**src/rtl/square_wave_gen.sv**
```systemverilog
// square_wave_gen: square/PWM sample generator built from a phase accumulator
// and a duty comparator. New configurations are double-buffered so they only
// take effect on a period boundary and never produce a partial period.
module square_wave_gen #(
  parameter int DATA_W  = 16,
  parameter int PHASE_W = 10
) (
  input  logic               i_clk,
  input  logic               i_rst_n,
  input  logic               i_en,
  input  logic               i_cfg_valid,
  output logic               o_cfg_ready,
  input  logic [PHASE_W-1:0] i_ftw,
  input  logic [PHASE_W:0]   i_duty,
  input  logic [DATA_W-1:0]  i_amp_hi,
  input  logic [DATA_W-1:0]  i_amp_lo,
  output logic [DATA_W-1:0]  o_data,
  output logic               o_valid,
  output logic               o_wrap
);

  typedef enum logic {
    IDLE,
    RUN
  } state_t;

  // One full period in phase units; duty values above this are clamped to it.
  localparam logic [PHASE_W:0] FULL_SCALE = {1'b1, {PHASE_W{1'b0}}};

  state_t state;
  state_t next_state;

  logic [PHASE_W-1:0] phase;
  logic               wrap_flag;

  logic [PHASE_W-1:0] act_ftw;
  logic [PHASE_W:0]   act_duty;
  logic [DATA_W-1:0]  act_hi;
  logic [DATA_W-1:0]  act_lo;

  logic [PHASE_W-1:0] sh_ftw;
  logic [PHASE_W:0]   sh_duty;
  logic [DATA_W-1:0]  sh_hi;
  logic [DATA_W-1:0]  sh_lo;
  logic               pending;

  logic [PHASE_W:0]   phase_sum;
  logic               carry;
  logic               cfg_fire;
  logic [PHASE_W:0]   eff_duty;
  logic [DATA_W-1:0]  sample;

  assign o_cfg_ready = ~pending;

  // Phase step, period-boundary detection and the duty compare for the current phase.
  always_comb begin
    phase_sum = {1'b0, phase} + {1'b0, act_ftw};
    carry     = phase_sum[PHASE_W];
    cfg_fire  = i_cfg_valid & ~pending;
    eff_duty  = (act_duty > FULL_SCALE) ? FULL_SCALE : act_duty;
    sample    = ({1'b0, phase} < eff_duty) ? act_hi : act_lo;
  end

  // State register; the enable alone decides between idling and running.
  always_ff @(posedge i_clk) begin
    if (!i_rst_n) state <= IDLE;
    else          state <= next_state;
  end

  // Next-state logic: any edge with the enable low returns to IDLE.
  always_comb begin
    next_state = state;
    if (i_en) next_state = RUN;
    else      next_state = IDLE;
  end

  // Phase accumulator, wrap flag and the registered output sample.
  always_ff @(posedge i_clk) begin
    if (!i_rst_n) begin
      phase     <= '0;
      wrap_flag <= 1'b0;
      o_data    <= '0;
      o_valid   <= 1'b0;
      o_wrap    <= 1'b0;
    end else if (!i_en) begin
      phase     <= '0;
      wrap_flag <= 1'b0;
      o_data    <= '0;
      o_valid   <= 1'b0;
      o_wrap    <= 1'b0;
    end else if (state == IDLE) begin
      phase     <= '0;
      wrap_flag <= 1'b1;
      o_data    <= '0;
      o_valid   <= 1'b0;
      o_wrap    <= 1'b0;
    end else begin
      phase     <= phase_sum[PHASE_W-1:0];
      wrap_flag <= carry;
      o_data    <= sample;
      o_valid   <= 1'b1;
      o_wrap    <= wrap_flag;
    end
  end

  // Active/shadow configuration: direct load while idle, deferred to the next wrap while running.
  always_ff @(posedge i_clk) begin
    if (!i_rst_n) begin
      act_ftw  <= '0;
      act_duty <= '0;
      act_hi   <= '0;
      act_lo   <= '0;
      sh_ftw   <= '0;
      sh_duty  <= '0;
      sh_hi    <= '0;
      sh_lo    <= '0;
      pending  <= 1'b0;
    end else if (state == IDLE) begin
      if (i_en && pending) begin
        act_ftw  <= sh_ftw;
        act_duty <= sh_duty;
        act_hi   <= sh_hi;
        act_lo   <= sh_lo;
        pending  <= 1'b0;
      end else if (cfg_fire) begin
        act_ftw  <= i_ftw;
        act_duty <= i_duty;
        act_hi   <= i_amp_hi;
        act_lo   <= i_amp_lo;
      end
    end else begin
      if (i_en && carry && pending) begin
        act_ftw  <= sh_ftw;
        act_duty <= sh_duty;
        act_hi   <= sh_hi;
        act_lo   <= sh_lo;
        pending  <= 1'b0;
      end
      if (cfg_fire) begin
        sh_ftw  <= i_ftw;
        sh_duty <= i_duty;
        sh_hi   <= i_amp_hi;
        sh_lo   <= i_amp_lo;
        pending <= 1'b1;
      end
    end
  end

endmodule

```
**config.mk**
```make
export PLATFORM = asap7
export DESIGN_NAME = square_wave_gen
export DESIGN_NICKNAME = d
export VERILOG_FILES = /design/src/rtl/square_wave_gen.sv
export SDC_FILE = /design/constraint.sdc
export NUM_CORES = 1
export LEC_CHECK = 0
export BUFFER_PORTS_ARGS = -buffer_cell BUFx3_ASAP7_75t_R
export CAP_MARGIN = 0
export CORE_MARGIN = 1.5
export CORE_UTILIZATION = 50
export CORNER = TC
export DETAILED_ROUTE_END_ITERATION = 10
export PLACE_DENSITY = 0.71
export SYNTH_ARGS = -nofsm -noshare
export SYNTH_HDL_FRONTEND = slang
export SYNTH_SLANG_ARGS = --single-unit
export TNS_END_PERCENT = 30
```
**constraint.sdc**
```tcl
# times in ps, capacitances in fF
create_clock -name i_clk -period 530 [get_ports i_clk]
set_input_delay 26.5 -clock i_clk [delete_from_list [all_inputs] [get_ports i_clk]]
set_output_delay 26.5 -clock i_clk [all_outputs]
set_load 5 [all_outputs]
```
**asap7_excerpts/config.mk**
```make
# Excerpt of asap7/config.mk
# A value set with ?= is a default, which the design's own settings replace.
export DONT_USE_CELLS          = *x1p*_ASAP7* *xp*_ASAP7*
export DONT_USE_CELLS          += SDF* ICG*
export IO_PLACER_H             ?= M4
export IO_PLACER_V             ?= M5
export MIN_ROUTING_LAYER       ?= M2
export MIN_CLK_ROUTING_LAYER   ?= M4
export MAX_ROUTING_LAYER       ?= M7
```
**asap7_excerpts/tech.lef**
```lef
# Excerpt of asap7/lef/asap7_tech_1x_201209.lef
LAYER M1
  TYPE ROUTING ;
  DIRECTION VERTICAL ;
  PITCH 0.036 ;
  WIDTH 0.018 ;
END M1
LAYER M2
  TYPE ROUTING ;
  DIRECTION HORIZONTAL ;
  WIDTH 0.018 ;
  PITCH 0.045 0.036 ;
END M2
LAYER M3
  TYPE ROUTING ;
  DIRECTION VERTICAL ;
  PITCH 0.036 ;
  WIDTH 0.018 ;
END M3
LAYER M4
  TYPE ROUTING ;
  DIRECTION HORIZONTAL ;
  PITCH 0.048 ;
  WIDTH 0.024 ;
END M4
LAYER M5
  TYPE ROUTING ;
  DIRECTION VERTICAL ;
  PITCH 0.048 ;
  WIDTH 0.024 ;
END M5
LAYER M6
  TYPE ROUTING ;
  DIRECTION HORIZONTAL ;
  PITCH 0.064 ;
  WIDTH 0.032 ;
END M6
LAYER M7
  TYPE ROUTING ;
  DIRECTION VERTICAL ;
  PITCH 0.064 ;
  WIDTH 0.032 ;
  TYPE ROUTING ;
  DIRECTION VERTICAL ;
END M7
# Excerpt of asap7/lef/asap7sc7p5t_28_R_1x_220121a.lef
SITE asap7sc7p5t
  CLASS CORE ;
  SIZE 0.054 BY 0.270 ;
END asap7sc7p5t
```
**asap7_excerpts/setRC.tcl**
```tcl
# Excerpt of asap7/setRC.tcl
# Resistance in kohm and capacitance in fF, per um of wire. Final timing uses extracted values instead.
set_layer_rc -layer M2 -resistance 4.62311E-02 -capacitance 1.84542E-01
set_layer_rc -layer M3 -resistance 3.63251E-02 -capacitance 1.53955E-01
set_layer_rc -layer M4 -resistance 2.03083E-02 -capacitance 1.89434E-01
set_layer_rc -layer M5 -resistance 1.93005E-02 -capacitance 1.71593E-01
set_layer_rc -layer M6 -resistance 1.18619E-02 -capacitance 1.76146E-01
set_layer_rc -layer M7 -resistance 1.25311E-02 -capacitance 1.47030E-01
set_wire_rc -signal -resistance 3.23151E-02 -capacitance 1.73323E-01
set_wire_rc -clock -resistance 5.13971E-02 -capacitance 1.44549E-01
```
**asap7_excerpts/cells.lib**
```liberty
/* Excerpt of the cell library that the flow read, with its values unchanged. Cells: for some kinds
   of gate, the type with the most total area after synthesis of the first run. Some cells of the
   worst setup path after layout of the first run are included. Delay tables are given for some arcs
   of that path. Where several tables fit an arc's edges, the slowest sets its delay; tables that
   set no delay on this path are left out. Units and nominal conditions, the same in each file, are
   given once. Everything else is left out. */
/* asap7/lib/NLDM/asap7sc7p5t_INVBUF_RVT_TT_nldm_220122.lib.gz */
library (asap7sc7p5t_INVBUF_RVT_TT_nldm_211120) {
  delay_model : table_lookup;
  capacitive_load_unit (1,ff);
  leakage_power_unit : "1pW";
  time_unit : "1ps";
  voltage_unit : "1V";
  nom_temperature : 25;
  nom_voltage : 0.7;
  operating_conditions (PVT_0P7V_25C) {
    process : 1;
    temperature : 25;
    voltage : 0.7;
  }
  lu_table_template (delay_template_7x7_x1) {
    variable_1 : input_net_transition;
    variable_2 : total_output_net_capacitance;
  }
  cell (INVx1_ASAP7_75t_R) {
    area : 0.04374;
    pin (Y) {
      direction : output;
      function : "!A";
      timing () {
        related_pin : "A";
        timing_sense : negative_unate;
        timing_type : combinational;
        cell_fall (delay_template_7x7_x1) {
          index_1 ("5, 10, 20, 40, 80, 160, 320");
          index_2 ("0.72, 1.44, 2.88, 5.76, 11.52, 23.04, 46.08");
          values ( \
            "6.00518, 8.39622, 13.0781, 22.4237, 41.1426, 78.379, 153.031", \
            "7.71302, 10.1596, 14.8368, 24.1492, 42.761, 80.0613, 154.617", \
            "10.1061, 13.3743, 18.4017, 27.697, 46.399, 83.5346, 158.105", \
            "13.269, 17.8226, 24.5832, 35.049, 53.655, 90.7296, 165.181", \
            "17.3575, 23.7179, 33.1966, 47.1425, 68.0362, 105.158, 179.514", \
            "22.5185, 31.2389, 44.3655, 63.7283, 92.1292, 134.491, 208.906", \
            "28.6074, 40.4989, 58.5851, 85.3283, 124.678, 182.428, 267.697" \
          );
        }
      }
    }
    pin (A) {
      direction : input;
      capacitance : 0.619928;
    }
  }
}
/* asap7/lib/NLDM/asap7sc7p5t_OA_RVT_TT_nldm_211120.lib.gz */
library (asap7sc7p5t_OA_RVT_TT_nldm_211120) {
  cell (OA211x2_ASAP7_75t_R) {
    area : 0.11664;
    leakage_power () {
      value : 158.446;
    }
    pin (Y) {
      direction : output;
      function : "(A1 * B * C) + (A2 * B * C)";
    }
    pin (A1) {
      direction : input;
      capacitance : 0.488092;
    }
    pin (A2) {
      direction : input;
      capacitance : 0.516908;
    }
    pin (B) {
      direction : input;
      capacitance : 0.393812;
    }
    pin (C) {
      direction : input;
      capacitance : 0.404454;
    }
  }
}
/* asap7/lib/NLDM/asap7sc7p5t_SEQ_RVT_TT_nldm_220123.lib */
library (asap7sc7p5t_SEQ_RVT_TT_nldm_220123) {
  cell (DFFHQNx1_ASAP7_75t_R) {
    area : 0.2916;
    leakage_power () {
      value : 229.737;
    }
    pin (QN) {
      direction : output;
      function : "IQN";
    }
    pin (CLK) {
      direction : input;
      capacitance : 0.474736;
    }
    pin (D) {
      direction : input;
      capacitance : 0.558822;
    }
    ff (IQN,IQNN) {
      clocked_on : "CLK";
      next_state : "!D";
    }
  }
}
/* asap7/lib/NLDM/asap7sc7p5t_SIMPLE_RVT_TT_nldm_211120.lib.gz */
library (asap7sc7p5t_SIMPLE_RVT_TT_nldm_211120) {
  lu_table_template (delay_template_7x7_x1) {
    variable_1 : input_net_transition;
    variable_2 : total_output_net_capacitance;
  }
  cell (AND2x2_ASAP7_75t_R) {
    area : 0.08748;
    pin (Y) {
      direction : output;
      function : "(A * B)";
      timing () {
        related_pin : "A";
        timing_sense : positive_unate;
        timing_type : combinational;
        cell_fall (delay_template_7x7_x1) {
          index_1 ("5, 10, 20, 40, 80, 160, 320");
          index_2 ("1.44, 2.88, 5.76, 11.52, 23.04, 46.08, 92.16");
          values ( \
            "19.9919, 23.1239, 28.4419, 38.1415, 57.0317, 94.551, 169.473", \
            "21.725, 24.9537, 30.1952, 40.002, 58.8645, 96.4032, 171.287", \
            "25.4196, 28.5315, 33.8085, 43.554, 62.4467, 99.9708, 174.893", \
            "32.0602, 35.2617, 40.5906, 50.3558, 69.2527, 106.786, 181.715", \
            "42.0096, 45.4473, 51.0381, 60.9304, 79.8153, 117.313, 192.227", \
            "56.0245, 59.8294, 65.762, 75.786, 94.7709, 132.358, 207.182", \
            "75.3548, 79.7091, 86.2756, 96.7841, 115.751, 153.2, 228.1" \
          );
        }
      }
    }
    pin (A) {
      direction : input;
      capacitance : 0.483326;
    }
    pin (B) {
      direction : input;
      capacitance : 0.526322;
    }
  }
  cell (FAx1_ASAP7_75t_R) {
    area : 0.20412;
    pin (CON) {
      direction : output;
      function : "(!A * !B) + (!A * !CI) + (!B * !CI)";
      timing () {
        related_pin : "CI";
        timing_sense : negative_unate;
        timing_type : combinational;
        when : "(!A * B)";
        cell_rise (delay_template_7x7_x1) {
          index_1 ("5, 10, 20, 40, 80, 160, 320");
          index_2 ("0.72, 1.44, 2.88, 5.76, 11.52, 23.04, 46.08");
          values ( \
            "18.5292, 24.3588, 35.7799, 58.4032, 103.493, 193.529, 373.62", \
            "20.0723, 25.8776, 37.3081, 60.1437, 105.255, 195.299, 375.353", \
            "23.0903, 28.9828, 40.3977, 63.193, 108.287, 198.24, 378.392", \
            "29.4827, 35.5839, 47.0042, 69.6555, 114.823, 204.723, 384.704", \
            "38.4409, 46.6601, 60.2238, 83.0802, 127.573, 217.715, 398.184", \
            "50.8361, 61.5532, 79.7082, 108.747, 155.583, 244.996, 424.536", \
            "67.4513, 81.5754, 105.874, 144.815, 205.82, 300.854, 479.231" \
          );
        }
      }
    }
    pin (SN) {
      direction : output;
      function : "(A * B * !CI) + (A * !B * CI) + (!A * B * CI) + (!A * !B * !CI)";
    }
    pin (A) {
      direction : input;
      capacitance : 1.82696;
    }
    pin (B) {
      direction : input;
      capacitance : 1.99671;
    }
    pin (CI) {
      direction : input;
      capacitance : 1.49446;
    }
  }
  cell (NAND2x1_ASAP7_75t_R) {
    area : 0.08748;
    leakage_power () {
      value : 91.2355;
    }
    pin (Y) {
      direction : output;
      function : "(!A) + (!B)";
    }
    pin (A) {
      direction : input;
      capacitance : 0.990183;
    }
    pin (B) {
      direction : input;
      capacitance : 0.990331;
    }
  }
}
```
Word-level counts from Yosys, hierarchy flattened:

Index checks and enable logic that the tools add are counted.

* add/sub/neg operators: 1
* $mul: 0
* div/mod/pow operators: 0
* $lt $le $gt $ge: 2
* equality and inequality tests: 2
* shift-type cells: 0
* multiplexer cells: 25
* bitwise operators: 2
* reductions and logical operators: 10

Operators by type and width (number)
* 16-bit two-way mux: 9
* 11-bit two-way mux: 5
* 10-bit two-way mux: 4
* 10-bit by 10-bit adder with 11-bit output: 1
* 11-bit > comparator (second input constant): 1
* 10-bit by 11-bit < comparator with 1-bit output: 1
* 2-bit AND reduction: 4
* 1-bit two-way mux: 7
* 1-bit logical AND: 3
* 3-bit by 1-bit inequality test with 1-bit output (second input constant): 1
* 3-bit AND reduction: 1
* 3-bit nonzero test: 1
* 2-bit by 1-bit inequality test with 1-bit output (second input constant): 1
* 2-bit nonzero test: 1
* 1-bit AND: 1
* 1-bit NOT: 1

* bits in registers: 137
* latch bits: 0
* bits in writable memories: 0
* ROM bits: 0
* output and inout bits: 19
* logic and storage cells: 57
* memories kept: 0

Logic depth before layout (Yosys ltp):

Gate-level depths: netlist of the first run.

* depth in word-level cells: 6
* mapped depth: 14
* mapped depth without buffers: 12

Worst setup path before layout of the first run:

OpenSTA, ideal clock, no wires.

* path kind: flip-flop to flip-flop
* start point: register act_ftw[0]
* end point: register act_ftw[8]
* data arrival time: 402.6 ps
* path slack: 109.4 ps
* cell stages (with the launch flop): 15
* path buffers: 2
* clock period less this slack: 420.6 ps
* path through: DFFHQNx1 NOR2x1 FAx1 INVx1 FAx1 INVx1 FAx1 MAJx2 OAI21x1 AO221x1 AND2x2 BUFx2 BUFx3 NOR2x1 OA21x2

* word-level cells in the longest chain between the ends: 5

RTL lines
* from (decl): line 36 `logic [PHASE_W-1:0] act_ftw;`
* from (signal assigned): line 120 `act_ftw <= sh_ftw;`
* from (signal assigned): line 126 `act_ftw <= i_ftw;`
* from (signal assigned): line 133 `act_ftw <= sh_ftw;`
* 10-bit by 10-bit adder with 11-bit output: line 57 `phase_sum = {1'b0, phase} + {1'b0, act_ftw};`
* 1-bit logical AND (2 in series): line 132 `if (i_en && carry && pending) begin`
* 2-bit by 1-bit inequality test with 1-bit output (no source line)
* 2-bit AND reduction (no source line)

No other way between the ends.
A chain may end at the register's enable or synchronous reset.

Worst setup path after layout of the first run:

* start point: register act_ftw[0]
* end point: register act_duty[1]

* word-level cells in the longest chain between the ends: 5

RTL lines
* 10-bit by 10-bit adder with 11-bit output: line 57
* 1-bit logical AND (2 in series): line 132
* 2-bit by 1-bit inequality test with 1-bit output (no source line)
* 2-bit AND reduction (no source line)
* to (signal assigned): line 121 `act_duty <= sh_duty;`
* to (signal assigned): line 127 `act_duty <= i_duty;`
* to (signal assigned): line 134 `act_duty <= sh_duty;`
* to (decl): line 37 `logic [PHASE_W:0] act_duty;`

No other way between the ends.

Use of the excerpt's cells after synthesis of the first run:

Instances and area
* DFFHQNx1: number 137, area of all instances 39.949 um2
* OA211x2: number 107, area of all instances 12.480 um2
* NAND2x1: number 107, area of all instances 9.360 um2
* INVx1: number 44, area of all instances 1.925 um2
* AND2x2: number 9, area of all instances 0.787 um2
* FAx1: number 3, area of all instances 0.612 um2
* types not in the excerpt (28): number 287, area of all instances 29.247 um2
* all cells: number 694, area of all instances 94.362 um2

Worst setup path after layout of the first run, arc by arc:

Loads are pin plus wire capacitance. Wire resistance can move a delay away from a plain table lookup.

* path kind: flip-flop to flip-flop
* launch clock arrival: 83.2 ps

Arc by arc
* DFFHQNx1: timing arc CLK to QN, edges rise to rise, wire delay to the input 0.0 ps, input slew 15.6 ps, output load 3.23 fF, cell delay 64.7 ps, arrival at the output 147.9 ps
* NOR2x1: timing arc A to Y, edges rise to fall, wire delay to the input 0.3 ps, input slew 40.7 ps, output load 1.77 fF, cell delay 23.5 ps, arrival at the output 171.7 ps
* FAx1: timing arc CI to CON, edges fall to rise, wire delay to the input 0.2 ps, input slew 24.2 ps, output load 0.81 fF, cell delay 25.2 ps, arrival at the output 197.0 ps
* INVx1: timing arc A to Y, edges rise to fall, wire delay to the input 0.1 ps, input slew 38.0 ps, output load 1.66 fF, cell delay 18.3 ps, arrival at the output 215.4 ps
* FAx1: timing arc CI to CON, edges fall to rise, wire delay to the input 0.2 ps, input slew 20.7 ps, output load 1.38 fF, cell delay 28.7 ps, arrival at the output 244.3 ps
* INVx1: timing arc A to Y, edges rise to fall, wire delay to the input 0.1 ps, input slew 44.7 ps, output load 1.55 fF, cell delay 19.0 ps, arrival at the output 263.4 ps
* FAx1: timing arc CI to CON, edges fall to rise, wire delay to the input 0.1 ps, input slew 21.2 ps, output load 2.11 fF, cell delay 34.6 ps, arrival at the output 298.1 ps
* MAJx2: timing arc C to Y, edges rise to rise, wire delay to the input 0.2 ps, input slew 56.1 ps, output load 2.69 fF, cell delay 36.9 ps, arrival at the output 335.2 ps
* OAI21x1: timing arc A2 to Y, edges rise to fall, wire delay to the input 0.3 ps, input slew 19.4 ps, output load 0.55 fF, cell delay 10.4 ps, arrival at the output 345.9 ps
* AO221x1: timing arc A1 to Y, edges fall to fall, wire delay to the input 0.0 ps, input slew 11.9 ps, output load 1.79 fF, cell delay 35.3 ps, arrival at the output 381.3 ps
* AND2x2: timing arc A to Y, edges fall to fall, wire delay to the input 0.1 ps, input slew 20.0 ps, output load 11.33 fF, cell delay 42.4 ps, arrival at the output 423.8 ps
* BUFx3: timing arc A to Y, edges fall to fall, wire delay to the input 2.0 ps, input slew 45.7 ps, output load 15.90 fF, cell delay 45.5 ps, arrival at the output 471.3 ps
* OA211x2: timing arc C to Y, edges fall to fall, wire delay to the input 3.7 ps, input slew 45.3 ps, output load 0.69 fF, cell delay 49.5 ps, arrival at the output 524.5 ps
* OA21x2: timing arc A2 to Y, edges fall to fall, wire delay to the input 0.1 ps, input slew 14.8 ps, output load 0.74 fF, cell delay 24.9 ps, arrival at the output 549.5 ps

* data arrival time: 549.6 ps
* required time: 605.0 ps
* path slack: 55.4 ps

==> flow_metrics.env, run 1 <==
export IMPL_status="complete, no violations"
export IMPL_cts_tree="built"
export IMPL_finClkSkew_ps=5.63
export IMPL_synth_seq_cells=137
export IMPL_r2r_start="act_ftw[0]"
export IMPL_synth_cells=694
export IMPL_hold_viol=0
export IMPL_fmax_mhz=2110
export IMPL_critPathArrivalTime_ps=550
export IMPL_dpl_cell_area_um2=100
export IMPL_clock_tree_buffer_depth=2
export IMPL_final_cells=959
export IMPL_path_delay_family="adder cells"
export IMPL_syn_area_um2=94.4
export IMPL_critPathCaptureType="register"
export IMPL_p_total_mw=0.793
export IMPL_fin_crit_sh_pct=89.5
export IMPL_setup_violations=0
export IMPL_place_ws_ps=67.1
export IMPL_ys_types=34
export IMPL_clock_latency_ps=84
export IMPL_place_inst=818
export IMPL_final_core_util_pct=61.5
export IMPL_fin_tns_setup_ps=0
export IMPL_worstMarginPinSlew_ps=288
export IMPL_postCtsSetupBuffers=0
export IMPL_min_to="state"
export IMPL_drv_cap=0
export IMPL_power_density_nw_per_um2=6970
export IMPL_cp_slowest_cell="DFFHQNx1"
export IMPL_portBuffers=75
export IMPL_cp_cell_sequence="NOR2x1 -> FAx1 -> INVx1 -> FAx1 -> INVx1 -> FAx1 -> MAJx2 -> OAI21x1 -> AO221x1 -> AND2x2 -> BUFx3 -> OA211x2 -> OA21x2"
export IMPL_drtIter0Drc=234
export IMPL_grt_use_total_pct=7.74
export IMPL_relSlewSlack_pct=9.96
export IMPL_critPathKind="register to register"
export IMPL_drive_gt1_share_pct=51.8
export IMPL_drc_errors=0
export IMPL_min_period_ps=475
export IMPL_dieArea_um2=280
export IMPL_start_util_pct=51.0
export IMPL_die_h_um=16.7
export IMPL_ys_warn_count=1
export IMPL_p_leak_nw=107
export IMPL_whs_ps=3.99
export IMPL_area_delta_synth_final_pct=20.7
export IMPL_cts_root_buf="BUFx4"
export IMPL_rows=50
export IMPL_rsz0062_at_grt="false"
export IMPL_cp_start_kind="register"
export IMPL_cts_buffers=17
export IMPL_whs_path_depth=4
export IMPL_diodes=0
export IMPL_vias=6663
export IMPL_dr_pass1_iters=4
export IMPL_grt_pass1_vias=6302
export IMPL_synth_nets=754
export IMPL_final_nets=906
export IMPL_synth_seq_area_share_pct=42.3
export IMPL_rr_endpoint="act_duty[1]"
export IMPL_holdCritStartpoint="i_en"
export IMPL_fin_ws_ps=55.4
export IMPL_critPathRequiredTime_ps=605
export IMPL_cpPeakStageDelay_ps=65
export IMPL_clock_sinks=137
export IMPL_ant_nets=0
export IMPL_cts_hold_buffers=109
export IMPL_grt_max_degree=105
export IMPL_avgSynthCellArea_um2=0.136
export IMPL_cts_clk_slew_worst_paths_ps=16
export IMPL_fin_area_um2=114
export IMPL_io_pins=76
export IMPL_wirelength_um=1770
export IMPL_die_w_um=16.7
export IMPL_slew_viol_final=0
export IMPL_avgRoutedWirePerCell_um=1.85
export IMPL_cp_max_fo=18
export IMPL_coreArea_um2=185
export IMPL_reg2reg_depth=13
export IMPL_via_per_inst=6.95
export IMPL_critical_path_most_common_cell="FAx1"
export IMPL_cts_htree_levels=4
export IMPL_worstHoldPathType="primary input to register"
export IMPL_peakVddDrop_uv=2420
export IMPL_grt_pass1_wl_um=2930
export IMPL_critPathBufInv=3
export IMPL_grt_overflow=0
export IMPL_ctsResizeCount=0
export IMPL_gp_congestion=0.533
export IMPL_rrSetupSlack_ps=55
export IMPL_dp_hpwl_um=1160
-- synthesized netlist by cell type --
| cell type | number | area (um2) |
|---|---|---|
| DFFHQNx1 | 137 | 39.9 |
| NAND2x1 | 107 | 9.36 |
| OA211x2 | 107 | 12.5 |
| NOR2x1 | 62 | 5.42 |
| OA21x2 | 58 | 5.92 |
| BUFx2 | 53 | 3.86 |
| INVx1 | 44 | 1.92 |
| OAI21x1 | 20 | 2.33 |
| OR2x2 | 18 | 1.57 |
| OR5x1 | 11 | 1.28 |
| XNOR2x2 | 11 | 1.76 |
| AND2x2 | 9 | 0.787 |
| AO22x1 | 5 | 0.656 |
| OR5x2 | 5 | 0.656 |
| AO21x1 | 4 | 0.350 |
| AO221x1 | 4 | 0.583 |
| BUFx3 | 4 | 0.350 |
| AND4x1 | 3 | 0.306 |
| AOI21x1 | 3 | 0.350 |
| AOI22x1 | 3 | 0.437 |
| FAx1 | 3 | 0.612 |
| MAJx2 | 3 | 0.394 |
| OR3x1 | 3 | 0.262 |
| XOR2x2 | 3 | 0.481 |
| AND3x1 | 2 | 0.175 |
| AOI211x1 | 2 | 0.350 |
| BUFx6f | 2 | 0.292 |
| OA222x2 | 2 | 0.350 |
| AO211x2 | 1 | 0.233 |
| AO222x2 | 1 | 0.175 |
| BUFx4 | 1 | 0.102 |
| NOR3x2 | 1 | 0.292 |
| OA22x2 | 1 | 0.146 |
| OAI22x1 | 1 | 0.146 |
-- per-layer routing --
layer / share of wire (%) / GRT usage [%] / wire length (um) / vias to the layer above
M1: - / - / - / 2698
M2: 45 / 19.8 / 794 / 3603
M3: 44 / 13.7 / 782 / 315
M4: 8.2 / 2.27 / 145 / 47
M5: 2.9 / 2.32 / 52 / 0
M6: 0 / 0 / 0 / 0
M7: 0 / 0 / 0 / -
-- power breakdown --
part / switching (mW) / internal, mW
logic: 0.0563 / 0.0626
registers: 0.0150 / 0.330
clock network: 0.126 / 0.203
total: 0.197 / 0.596
-- registers in the layout, indices dropped and copies added (netlist names) --
signal     count
phase         10
o_wrap         1
o_valid        1
sh_ftw        10
state          1
act_duty      11
o_data        16
sh_lo         16
act_hi        16
sh_hi         16
pending        1
act_lo        16
sh_duty       11
act_ftw       10
wrap_flag      1
-- cell families after synthesis --
group,count (synthesis),share of synthesized area (%)
AO/OA/AOI/OAI,212,26.0
XOR/XNOR,14,2.38
adder cells (fa/ha/maj),6,1.07
buffers and inverters,104,6.92
flip-flops,137,42.3
AND/OR/NAND/NOR,221,21.3
-- tightest hold or removal path: stages --
cell    delay, ps
BUFx2          15
BUFx3          18
BUFx2          19
AND2x2         20
-- cells in the final DEF, fill, tap and decap left out, types with 3 or more instances in the layout --
cell,count
DFFHQNx1,137
BUFx2,112
NAND2x1,107
OA211x2,107
BUFx3,80
NOR2x1,62
OA21x2,58
INVx1,44
OAI21x1,20
OR2x2,18
BUFx10,18
XNOR2x2,11
OR5x1,11
AND2x2,9
AO22x1,5
OR5x2,5
AO221x1,4
AO21x1,4
BUFx6f,4
OR3x1,3
AOI22x1,3
AND4x1,3
AOI21x1,3
MAJx2,3
XOR2x2,3
FAx1,3
INVx3,3
-- area by class of cell --
cell class                 instances  area, um2
clock buffer                      26       5.10
clock inverter                     6      0.554
fill                             947       71.3
inverter                          44       1.92
multi-input combinational        453       47.9
sequential                       137       39.9
tap                              100       2.92
timing repair buffer             193       15.5
-- how the worst max path moves through the flow --
| stage | cells after the start | to | start | slack, ps |
|---|---|---|---|---|
| 2_1_floorplan | 14 | act_ftw[8] | act_ftw[0] | 109 |
| 4_1_cts | 13 | act_hi[13] | act_ftw[0] | 57 |
| 6_report | 13 | act_duty[1] | act_ftw[0] | 55 |
| 3_5_place_dp | 13 | act_hi[13] | act_ftw[0] | 67 |
| 5_1_grt | 13 | act_duty[0] | act_ftw[0] | 36 |
| 3_3_place_gp | 13 | act_hi[13] | act_ftw[0] | 74 |
No activity file was read; power rests on OpenSTA's default activity.
==> run 2: changes to the inputs <==
Settings changed: PLACE_DENSITY 0.71 to default, PLACE_DENSITY_LB_ADDON from default to 0.08.
==> flow_metrics.env, run 2 (synthesis gave the netlist of run 1 again) <==
export IMPL_cts_buffers=17
export IMPL_io_pins=76
export IMPL_final_cells=958
export IMPL_finClkSkew_ps=5.28
export IMPL_cts_tree="built"
export IMPL_cpPeakStageDelay_ps=76
export IMPL_dieArea_um2=280
export IMPL_worstMarginPinSlew_ps=254
export IMPL_grt_use_total_pct=7.98
export IMPL_die_h_um=16.7
export IMPL_crit_cells=13
export IMPL_dr_pass1_iters=4
export IMPL_diodes=0
export IMPL_cts_clk_slew_worst_paths_ps=15
export IMPL_rsz0062_at_grt="false"
export IMPL_status="complete, no violations"
export IMPL_swShare_pct=24.1
export IMPL_critPathRequiredTime_ps=605
export IMPL_dp_hpwl_um=1160
export IMPL_rrSetupSlack_ps=27
export IMPL_drive_gt1_share_pct=51.7
export IMPL_grt_pass1_wl_um=3000
export IMPL_critPathArrivalTime_ps=578
export IMPL_power_density_nw_per_um2=7140
export IMPL_place_inst=817
export IMPL_p_int_mw=0.619
export IMPL_drc_errors=0
export IMPL_critical_path_most_common_cell="FAx1"
export IMPL_cp_start_kind="register"
export IMPL_drv_cap=0
export IMPL_area_delta_synth_final_pct=21.0
export IMPL_wirelength_um=1820
export IMPL_dpl_cell_area_um2=100
export IMPL_peakVddDrop_uv=2480
export IMPL_clock_tree_buffer_depth=2
export IMPL_cp_slowest_cell="OA211x2"
export IMPL_switchingPower_mw=0.196
export IMPL_grt_overflow=0
export IMPL_avgRoutedWirePerCell_um=1.90
export IMPL_setup_violations=0
export IMPL_cts_root_buf="BUFx4"
export IMPL_power_frac_comb_pct=14.5
export IMPL_reg2reg_depth=13
export IMPL_clock_sinks=137
export IMPL_cts_htree_levels=4
export IMPL_min_to="state"
export IMPL_fin_area_um2=114
export IMPL_seqPwrFrac_pct=42.4
export IMPL_grt_pass1_vias=6334
export IMPL_relSlewSlack_pct=20.7
export IMPL_rows=50
export IMPL_fmax_mhz=1990
export IMPL_ctsResizeCount=0
export IMPL_start_util_pct=51.0
export IMPL_cp_max_fo=73
export IMPL_fin_tns_setup_ps=0
export IMPL_slew_viol_final=0
export IMPL_fin_crit_sh_pct=94.8
export IMPL_r2r_start="act_ftw[0]"
export IMPL_critPathKind="register to register"
export IMPL_ant_nets=0
export IMPL_drtIter0Drc=242
export IMPL_coreArea_um2=185
export IMPL_min_period_ps=503
export IMPL_postCtsSetupBuffers=0
export IMPL_cp_cell_sequence="NOR2x1 -> FAx1 -> INVx1 -> FAx1 -> INVx1 -> FAx1 -> MAJx2 -> OAI21x1 -> AO221x1 -> AND2x2 -> BUFx10 -> OA211x2 -> OA21x2"
export IMPL_critPathCaptureType="register"
export IMPL_critPathBufInv=3
export IMPL_clock_latency_ps=83
export IMPL_die_w_um=16.7
export IMPL_path_delay_family="compound AO/OA/AOI/OAI gates"
export IMPL_final_nets=906
export IMPL_most_common_layout_cells="DFFHQNx1 (137), BUFx2 (110), NAND2x1 (107), OA211x2 (107), BUFx3 (81)"
export IMPL_holdCritStartpoint="i_en"
export IMPL_whs_path_depth=4
export IMPL_portBuffers=75
export IMPL_p_leak_nw=108
export IMPL_final_common_cell="DFFHQNx1"
export IMPL_worstHoldPathType="primary input to register"
export IMPL_vias=6714
export IMPL_hold_viol=0
export IMPL_grt_max_degree=107
export IMPL_via_per_inst=7.01
export IMPL_pwr_share_clk_pct=43.1
export IMPL_rr_endpoint="act_ftw[6]"
export IMPL_gp_congestion=0.544
==> run 2: cell count changes in the layout (fill, tap and decap cells not counted) <==
cell    previous run  this run
BUFx10            18        20
BUFx2            112       110
BUFx24             2         3
BUFx3             80        81
BUFx4f             2         3
BUFx6f             4         1
INVx6              2         1
==> run 2: worst max-delay path by stage <==
| stage | from | endpoint |
|---|---|---|
| after global placement | act_ftw[0] | act_lo[12] |
| after global routing | act_ftw[0] | act_hi[3] |
| final | act_ftw[0] | act_ftw[6] |
| after CTS | act_ftw[0] | act_duty[9] |
| after floorplan | act_ftw[0] | act_ftw[8] |
| after detailed placement | act_ftw[0] | act_hi[8] |
==> run 2: power by group through the flow <==
stage               combinational [mW]  clock (mW)  sequential [mW]
finish                           0.118       0.352            0.345
global route                     0.125       0.364            0.346
CTS                              0.118       0.354            0.346
detailed placement               0.104           0            0.355
global placement                 0.103           0            0.355
floorplan                       0.0914           0            0.352
==> run 2: metal layers <==
layer  vias up  routed length [um]  global-route usage (%)
M3         305                 804                    13.9
M1        2697                   -                       -
M7           -                   0                       0
M5           0                  60                    2.50
M2        3661                 824                    20.5
M4          51                 129                    2.31
M6           0                   0                       0
==> run 2: tightest hold or removal path: stages <==
cell	delay, ps
BUFx2	15
BUFx3	18
BUFx2	19
AND2x2	20
==> run 2: layout make-up <==
type | instances | area, um2
multi-input combinational | 453 | 47.9
inverter | 44 | 1.92
fill | 1003 | 71.0
sequential | 137 | 39.9
clock buffer | 26 | 5.64
timing repair buffer | 193 | 15.5
clock inverter | 5 | 0.437
tap | 100 | 2.92
==> run 2: metrics by stage <==
step / total power [mW] / hold WS (ps) / utilization [%] / worst slack (ps)
6_report: 0.815 / 4.04 / 61.7 / 27.3
5_1_grt: 0.834 / 1.29 / 61.7 / 37.3
4_1_cts: 0.818 / 1.32 / 61.7 / 59.9
3_5_place_dp: 0.459 / 49.2 / 54.1 / 65.8
3_3_place_gp: 0.457 / 49.1 / 54.1 / 76.9
2_1_floorplan: 0.443 / 34.5 / - / 109
==> run 2: repair_timing <==
item,4_1_cts,5_1_grt
endpoints found under the hold margin,109,0
hold buffers,110,0
endpoints found under the setup margin,0,12
==> run 3: changes to the inputs <==
Settings changed: ABC_AREA from default to 1.
==> flow_metrics.env, run 3 <==
export IMPL_p_int_mw=0.584
export IMPL_critPathRequiredTime_ps=604
export IMPL_area_delta_synth_final_pct=20.0
export IMPL_grt_pass1_vias=7744
export IMPL_power_frac_comb_pct=21.8
export IMPL_finClkSkew_ps=6.47
export IMPL_clock_latency_ps=86
export IMPL_whs_ps=4.81
export IMPL_fmax_mhz=2170
export IMPL_yosys_area_top_type="DFFHQNx1"
export IMPL_fin_ws_ps=69.4
export IMPL_rsz0062_at_grt="false"
export IMPL_drv_cap=0
export IMPL_dr_pass1_iters=4
export IMPL_cts_tree="built"
export IMPL_min_period_ps=461
export IMPL_final_common_cell="BUFx2"
export IMPL_switchingPower_mw=0.247
export IMPL_clock_tree_buffer_depth=2
export IMPL_ys_flop_type="DFFHQNx1"
export IMPL_grt_overflow=0
export IMPL_coreArea_um2=225
export IMPL_synth_cells=902
export IMPL_pwr_share_clk_pct=37.9
export IMPL_power_density_nw_per_um2=6040
export IMPL_cp_start_kind="register"
export IMPL_vias=8135
export IMPL_swShare_pct=29.7
export IMPL_synth_seq_cells=137
export IMPL_cp_max_fo=16
export IMPL_crit_start="phase[0]"
export IMPL_drc_errors=0
export IMPL_clock_sinks=137
export IMPL_grt_pass1_wl_um=3800
export IMPL_synthTopCellsByCount="INVx1 (147), DFFHQNx1 (137), OA21x2 (113)"
export IMPL_place_ws_ps=79.0
export IMPL_grt_use_total_pct=8.95
export IMPL_cts_buffers=17
export IMPL_syn_area_um2=115
export IMPL_avgRoutedWirePerCell_um=1.88
export IMPL_rows=55
export IMPL_ant_nets=0
export IMPL_fin_tns_setup_ps=0
export IMPL_dieArea_um2=329
export IMPL_p_total_mw=0.831
export IMPL_critPathKind="register to register"
export IMPL_ys_types=31
export IMPL_grt_max_degree=57
export IMPL_cts_clk_slew_worst_paths_ps=16
export IMPL_cp_slowest_cell="DFFHQNx1"
export IMPL_most_common_layout_cells="BUFx2 (162), INVx1 (145), DFFHQNx1 (137)"
export IMPL_synth_area_top_cells="DFFHQNx1 (35%), OA21x2 (10%), AOI21x1 (8.7%), OAI21x1 (8.2%), NAND2x2 (7.1%)"
export IMPL_slew_viol_final=0
export IMPL_start_util_pct=51.0
export IMPL_async_flop_share_pct=0
export IMPL_dp_hpwl_um=1590
export IMPL_wirelength_um=2310
export IMPL_cts_root_buf="BUFx4"
export IMPL_drtIter0Drc=134
export IMPL_cts_htree_levels=4
export IMPL_portBuffers=75
export IMPL_status="complete, no violations"
export IMPL_p_leak_nw=132
export IMPL_synth_nets=962
export IMPL_relSlewSlack_pct=29.5
export IMPL_gp_congestion=0.541
export IMPL_die_h_um=18.1
export IMPL_worstHoldPathType="primary input to register"
export IMPL_final_nets=1170
export IMPL_critPathArrivalTime_ps=534
export IMPL_r2r_start="phase[0]"
export IMPL_peakVddDrop_uv=2400
export IMPL_holdCritStartpoint="i_amp_lo[2]"
export IMPL_ys_warn_count=1
export IMPL_avgSynthCellArea_um2=0.127
export IMPL_die_w_um=18.1
export IMPL_final_cells=1233
export IMPL_critPathCaptureType="register"
export IMPL_place_inst=1039
export IMPL_critical_path_most_common_cell="FAx1"
export IMPL_drive_gt1_share_pct=52.4
export IMPL_fin_crit_sh_pct=86.9
export IMPL_hold_viol=0
export IMPL_cp_cell_sequence="NOR2x1 -> FAx1 -> INVx1 -> FAx1 -> INVx1 -> FAx1 -> NOR2x2 -> OAI21x1 -> OAI21x1 -> NAND2x2 -> NOR2x2 -> BUFx6f -> NAND2x1 -> AOI21x1"
export IMPL_yosysMostFrequentCell="INVx1"
export IMPL_setup_violations=0
export IMPL_worstMarginPinSlew_ps=225
export IMPL_nFillCells=1163
export IMPL_synth_seq_area_share_pct=34.9
export IMPL_seqPwrFrac_pct=40.3
export IMPL_via_per_inst=6.60
export IMPL_yosysTopAreaCellShare_pct=34.9
export IMPL_cpPeakStageDelay_ps=65
export IMPL_diodes=0
export IMPL_io_pins=76
==> run 3: cell count changes after synthesis, moves of 56 or more <==
cell / previous run / this run
AOI21x1: 3 / 85
INVx1: 44 / 147
NAND2x2: 0 / 56
OA211x2: 107 / 0
OAI21x1: 20 / 81
NAND2x1: 107 / 25
==> run 3: metal layers <==
metal	GRT usage (%)	wire, um	part of all wire, %
M2	23.4	1050	45
M7	0	0	0
M5	2.08	55	2.4
M3	16.1	1020	44
M6	0	0	0
M4	2.32	191	8.3
==> run 3: worst paths after layout <==
kind | end | slack [ps] | cells past startpoint
setup / recovery | act_lo[1] | 69 | 14
hold / removal | act_lo[2] | 5 | 5
setup reg to reg | act_lo[1] | 69 | 14
hold reg to reg | o_wrap | 49 | 1
==> run 3: kinds of logic (layout without fill, tap and decap cells) <==
logic type / after synthesis / count (layout) / share of synthesized area (%)
flip-flops: 137 / 137 / 34.9
AND/OR/NAND/NOR: 200 / 200 / 19.7
AO/OA/AOI/OAI: 337 / 337 / 32.1
XOR/XNOR: 13 / 13 / 1.85
adder cells (fa/ha/maj): 5 / 5 / 0.764
buffers and inverters: 210 / 431 / 10.7
==> run 3: metrics by stage <==
step | area, um2 | util (%)
finish | 137 | 61.2
global route | 137 | 61.2
floorplan | 115 | -
detailed placement | 120 | 53.5
CTS | 137 | 61.2
global placement | 120 | 53.5
==> run 3: final cells by class <==
class	count	area, um2	share of cell area, %
clock buffers	21	4.33	3.15
clock inverters	11	1.20	0.870
inverters	152	6.82	4.96
multi-input cells	555	62.4	45.4
flip-flops and latches	137	39.9	29.1
well taps	110	3.21	2.33
repair buffers	247	19.6	14.3
==> run 3: power groups by stage <==
stage                     combinational [mW]  sequential [mW]  clock (mW)
after floorplan                        0.145            0.343           0
after global placement                 0.159            0.344           0
after detailed placement               0.161            0.345           0
after CTS                              0.181            0.335       0.318
after global routing                   0.190            0.335       0.329
final                                  0.181            0.335       0.314
==> run 3: critical path, delay by kind of cell (launching register included) <==
kind / cells / cell delay (ps)
simple gates: 5 / 135
flops: 1 / 65
compound gates: 3 / 58
buf+inv: 3 / 91
fa+ha+maj: 3 / 88
==> run 3: repair_timing <==
item / in CTS / in global routing
hold buffers: 160 / 2
gates resized for setup: 0 / 0
setup buffers: 0 / 0
endpoints found under the hold margin: 112 / 2
